**config.mk**
```make
export PLATFORM = ihp-sg13g2
export DESIGN_NAME = branch_redirect
export DESIGN_NICKNAME = d
export VERILOG_FILES = /design/src/rtl/branch_redirect.sv
export SDC_FILE = /design/constraint.sdc
export NUM_CORES = 1
export LEC_CHECK = 0
export BUFFER_PORTS_ARGS = -buffer_cell sg13g2_buf_2
export CORE_MARGIN = 20
export CORE_UTILIZATION = 47
export DETAILED_ROUTE_END_ITERATION = 7
export PLACE_DENSITY = 0.79
export SETUP_SLACK_MARGIN = 0.05
export SYNTH_ARGS = -nofsm -noshare
export SYNTH_HDL_FRONTEND = slang
export SYNTH_SLANG_ARGS = --single-unit
```
**constraint.sdc**
```tcl
create_clock -name clk -period 1.1 [get_ports clk]
set_input_delay 0.11 -clock clk [delete_from_list [all_inputs] [get_ports clk]]
set_output_delay 0.11 -clock clk [all_outputs]
set_load 0.02 [all_outputs]
```
**src/rtl/branch_redirect.sv**
```systemverilog
// ---------------------------------------------------------------------------
// branch_redirect
//
// Takes a resolved branch from execute (integer compare or the float compare
// behind fbeq/fbne/fblt/fbge) and checks it against the fetch-time prediction.
// A correct prediction costs nothing: the unit stays IDLE and takes the next
// branch on the very next cycle. A mispredict offers the corrected PC to
// fetch, holds flush while that offer is pending, and keeps flush high for
// DRAIN_CYCLES more cycles after fetch takes it.
//
// Handshakes: a transfer happens on a rising clk edge where valid & ready are
// both 1. A valid source holds its payload stable until that edge. ready never
// depends on valid in the same cycle. ready seen while valid=0 is ignored.
//
// Ports:
//   clk, rstn        clock (rising edge), asynchronous active-low reset
//   br_valid/ready   branch handshake from execute (ready == state IDLE)
//   br_jump, br_pred resolved outcome and fetch prediction (1 = taken)
//   br_pc, br_target PC of the branch and its taken target
//   redirect_valid/ready, redirect_pc   corrected-PC handshake into fetch
//   flush            kill everything younger than the branch (registered)
//   busy             state != IDLE
//   state_dbg        raw FSM state (0 IDLE, 1 REDIRECT, 2 DRAIN)
//
// Optional feature, macro BRANCH_STATS_EN:
//   adds parameter CNT_W and outputs stat_branches / stat_mispred, counting
//   accepted branches and accepted mispredicts (wrap modulo 2^CNT_W).
// ---------------------------------------------------------------------------
module branch_redirect #(
  parameter int DRAIN_CYCLES = 2
`ifdef BRANCH_STATS_EN
  , parameter int CNT_W = 32
`endif
) (
  input  logic        clk,
  input  logic        rstn,
  input  logic        br_valid,
  output logic        br_ready,
  input  logic        br_jump,
  input  logic        br_pred,
  input  logic [31:0] br_pc,
  input  logic [31:0] br_target,
  output logic        redirect_valid,
  input  logic        redirect_ready,
  output logic [31:0] redirect_pc,
  output logic        flush,
  output logic        busy,
  output logic [1:0]  state_dbg
`ifdef BRANCH_STATS_EN
  , output logic [CNT_W-1:0] stat_branches
  , output logic [CNT_W-1:0] stat_mispred
`endif
);

  typedef enum logic [1:0] {
    IDLE     = 2'd0,
    REDIRECT = 2'd1,
    DRAIN    = 2'd2
  } state_t;

  // Counter only needs to hold DRAIN_CYCLES-1; keep at least one bit so the
  // DRAIN_CYCLES==0 and ==1 builds still elaborate.
  localparam int DCW = (DRAIN_CYCLES > 1) ? $clog2(DRAIN_CYCLES) : 1;
  localparam logic [DCW-1:0] DRAIN_LOAD =
    (DRAIN_CYCLES > 0) ? DCW'(DRAIN_CYCLES - 1) : '0;

  state_t          state;
  logic [DCW-1:0]  drain_cnt;
  logic            accept;
  logic            mispredict;
  logic [31:0]     correct_pc;

  assign br_ready   = (state == IDLE);
  assign busy       = (state != IDLE);
  assign state_dbg  = state;
  assign accept     = br_valid & br_ready;
  assign mispredict = br_jump ^ br_pred;
  // Fall-through address wraps naturally at 2^32.
  assign correct_pc = br_jump ? br_target : (br_pc + 32'd4);

  always_ff @(posedge clk or negedge rstn) begin
    if (!rstn) begin
      state          <= IDLE;
      redirect_valid <= 1'b0;
      redirect_pc    <= 32'd0;
      flush          <= 1'b0;
      drain_cnt      <= '0;
    end else begin
      case (state)
        IDLE: begin
          if (accept && mispredict) begin
            state          <= REDIRECT;
            redirect_pc    <= correct_pc;
            redirect_valid <= 1'b1;
            flush          <= 1'b1;
          end
        end
        REDIRECT: begin
          // redirect_pc is untouched here, so it stays stable until fetch
          // takes it.
          if (redirect_ready) begin
            redirect_valid <= 1'b0;
            if (DRAIN_CYCLES > 0) begin
              state     <= DRAIN;
              drain_cnt <= DRAIN_LOAD;
            end else begin
              state <= IDLE;
              flush <= 1'b0;
            end
          end
        end
        DRAIN: begin
          if (drain_cnt == '0) begin
            state <= IDLE;
            flush <= 1'b0;
          end else begin
            drain_cnt <= drain_cnt - 1'b1;
          end
        end
        default: begin
          state          <= IDLE;
          redirect_valid <= 1'b0;
          flush          <= 1'b0;
        end
      endcase
    end
  end

`ifdef BRANCH_STATS_EN
  always_ff @(posedge clk or negedge rstn) begin
    if (!rstn) begin
      stat_branches <= '0;
      stat_mispred  <= '0;
    end else if (accept) begin
      stat_branches <= stat_branches + 1'b1;
      if (mispredict) begin
        stat_mispred <= stat_mispred + 1'b1;
      end
    end
  end
`endif

endmodule

```
==> qor.csv <==
stage,metric,value,unit
place,io_buffer_count,107,
power,switching_share,31.2,%
setup_path,slowest_delay,190,ps
sta,drv_fanout,0,
layout,nFillCells,517,
logic_synthesis,avgSynthCellArea,14.5,µm²
power,cellPowerDensity,918,mW/mm²
sta,hold_viol,0,
logic_synthesis,synth_seq_cells,37,
layout,syn_to_final_growth,33.1,%
global_routing,grt_util_all_layers,9.23,%
logic_synthesis,synth_ff_type,dfrbpq_1,
clock_tree,cts_root_buf,buf_4,
setup_path,critPathLaunchType,flip-flop,
logic_synthesis,synth_comb_area_leader,simple AND/OR/NAND/NOR gates,
drt,drc_errors,0,
setup_path,r2r_slack,20,ps
sta,worst_pin_slew,248,ps
setup_path,required,1200,ps
drt,dr.pass1.iters,4,
drt,vias,3224,
logic_synthesis,synthTopCellsByArea,"dfrbpq_1 (38%), nand4_1 (12%), nand2_1 (6.1%)",
floorplanning,coreArea,0.00991,mm²
sta,max_freq,924,MHz
logic_synthesis,synthesis.nets,400,
job,cap_viol_max_count,0,
clock_tree,cts.reportedPaths.clkPinSlew,50,ps
hold_path,hold_start,redirect_ready,
power,power.internal,4030,µW
hold_path,hold_path_class,in2reg,
power,combPwrFrac,38.0,%
logic_synthesis,synth-simple-area-share,38.8,%
setup_path,critical_path_class,reg2reg,
layout,drive_gt1_share,31.7,%
floorplanning,row_count,26,
setup_path,worstPathCellList,or2_2 > inv_4 > nand3b_1 > buf_2 > buf_8 > buf_1 > nand2_1 > nand4_1,
setup_path,critPathTopFamily,simple AND/OR/NAND/NOR gates,
power,cellLeakagePower,0.260,µW
logic_synthesis,synth_compound_area_share,11.4,%
clock_tree,max-clock-path-buffers,2,
floorplanning,die_w,141,µm
place,placed_cells,474,
setup_path,reg2reg_to,redirect_pc[12]$_DFFE_PN0P_,
hold_path,whs_endpoint,state_dbg[0]$_DFFE_PN0P_,
sta,fin_crit_sh,98.4,%
power,clockPowerShare,11.8,%
clock_tree,cts_buffers,9,
clock_tree,clock_latency,230,ps
logic_synthesis,syn_area,0.00479,mm²
sta,period_minus_slack,1080,ps
global_routing,overflow,0,
setup_path,cp.arrival,1180,ps
sta,drv_slew,0,
setup_path,critPathBufInv,4,
drt,via_per_inst,6.47,
drt,routed_wl,13700,µm
sta,setup-violations-final,0,
global_routing,antenna_found_initial,0,
power,ir_drop,10.5,mV
power,switching_power,1820,µW
logic_synthesis,synth_top_area_share,37.8,%
logic_synthesis,muxShareOfSynthArea,1.14,%
sta,relSlewSlack,90.1,%
layout,antenna_cells,0,
logic_synthesis,yosys.cell_types.count,31,
setup_path,end_kind,flip-flop,
power,power,5860,µW
sta,fin_skew,8.22,ps
global_routing,grt_pass1_wl,20300,µm
setup_path,r2r_cells,8,
logic_synthesis,ys_seq_area_share,37.8,%
drt,drtIter0Drc,250,
logic_synthesis,synth_cells,330,
setup_path,worstPathMaxFanout,8,
outcome,outcome,finished clean,
clock_tree,h-tree-depth,3,
floorplanning,dieArea,0.0199,mm²
logic_synthesis,ys_warn_count,1,
global_routing,grt_max_degree,9,
floorplanning,initial_core_util,48.4,%
logic_synthesis,synth_top_area_cell,dfrbpq_1,
setup_path,reg2reg_from,state_dbg[1]$_DFFE_PN0P_,
power,seqPwrFrac,50.1,%
drt,wl_per_cell,27.4,µm
floorplanning,pin_count,108,
clock_tree,cts_tree,done,
place,dp_hpwl,11000,µm
global_routing,grt_pass1_vias,3083,
clock_tree,numClockSinks,37,
drt,drtAntennaViolNets,0,
hold_path,hold_depth,2,
floorplanning,die_h,141,µm
sta,rsz0062_at_grt,true,
floorplanning,n_tap_cell,0,
place,gp_congestion,0.508,
logic_synthesis,synth_xor_area_share,2.12,%
layout,final_cells,498,
layout,final_nets,563,
setup_path,slowest_stage,dfrbpq_2,
## sequential cells by signal, indices dropped and copies added, names as in the netlist
name	count
redirect_valid	1
drain_cnt	1
redirect_pc	32
flush	1
state_dbg	2
## through the flow
step / setup TNS, ps / hold WS, ps / worst slack [ps] / area, µm² / utilization [%]
final: 0 / 67.0 / 17.4 / 6380 / 64.4
after global routing: -347 / 43.1 / -45.5 / 6380 / 64.4
after CTS: 0 / 59.6 / 22.9 / 6210 / 62.7
after detailed placement: -118 / 279 / -62.3 / 5990 / 60.4
after global placement: 0 / 272 / 8.76 / 5990 / 60.4
after floorplan: 0 / 191 / 29.1 / 4830 / -
## worst reg2reg max path, delay by kind of cell, from the launching register on
family                 cells  stage delay [ps]
buffers and inverters      4              340
flip-flops                 1              190
AND/OR/NAND/NOR            4              430
## cells in the mapped netlist, drive strengths merged, types with 7 or more instances
library cell and number:
a21o 15, a21oi 11, and4 8, buf 28, dfrbpq 37, inv 17
nand2 40, nand3 28, nand4 54, nor2 7, nor4 14, o21ai 24
## layout by cell type (no fill, tap or decap), drive strengths merged
cell type	netlist	final
nor3	6	6
nor2b	3	3
nor4	14	14
nand4	54	54
inv	17	20
nor2	7	7
o21ai	24	24
and4	8	8
a21o	15	15
and3	5	5
buf	28	193
xor2	2	2
mux2	3	3
or2	3	3
dfrbpq	37	37
nand2b	3	3
a221oi	2	2
a21oi	11	11
nand2	40	40
nand3	28	28
xnor2	5	5
a22oi	1	1
and2	4	4
nand3b	6	6
or4	4	4
## worst max-delay path by stage
stage / start / to / cells past startpoint
after CTS: state_dbg[0]$_DFFE_PN0P_ / redirect_pc[30]$_DFFE_PN0P_ / 5
after global routing: state_dbg[1]$_DFFE_PN0P_ / redirect_pc[15]$_DFFE_PN0P_ / 5
final: state_dbg[1]$_DFFE_PN0P_ / redirect_pc[12]$_DFFE_PN0P_ / 8
after detailed placement: br_pc[21] / redirect_pc[31]$_DFFE_PN0P_ / 6
after global placement: br_pc[17] / redirect_pc[28]$_DFFE_PN0P_ / 6
after floorplan: state_dbg[0]$_DFFE_PN0P_ / redirect_pc[19]$_DFFE_PN0P_ / 7
## per-layer routing
layer,GRT usage (%),wire (µm),vias up
Metal1,-,-,1587
Metal2,25.4,7420,1498
Metal3,13.0,5460,139
Metal4,0.143,782,0
Metal5,0,0,-
## layout make-up
cell class,count,area [µm²],share of cell area [%]
inverters,17,98.0,1.54
repair buffers,180,1670,26.2
clock buffers,13,160,2.50
flip-flops and latches,37,1820,28.5
multi-input cells,248,2610,41.0
clock inverters,3,16.3,0.256
## cell families after synthesis
group	after synthesis
flip-flops	37
multiplexers	3
AND/OR/NAND/NOR	185
AO/OA/AOI/OAI	53
buffers and inverters	45
XOR/XNOR	7
## repair_timing
item / CTS / global route
cloned: 0 / 0
gates resized for setup: 6 / 25
setup endpoints to repair: 25 / 33
pin swaps: 6 / 31
setup buffers: 3 / 7
hold buffers: 0 / 0
## power groups by stage
stage	clock, µW	sequential, µW	combinational (µW)
6_report	694	2930	2230
3_5_place_dp	0	2940	2020
5_1_grt	772	2980	2410
2_1_floorplan	0	3280	858
3_3_place_gp	0	2910	1990
4_1_cts	716	2910	2070
(Power assumes the default switching activity.)
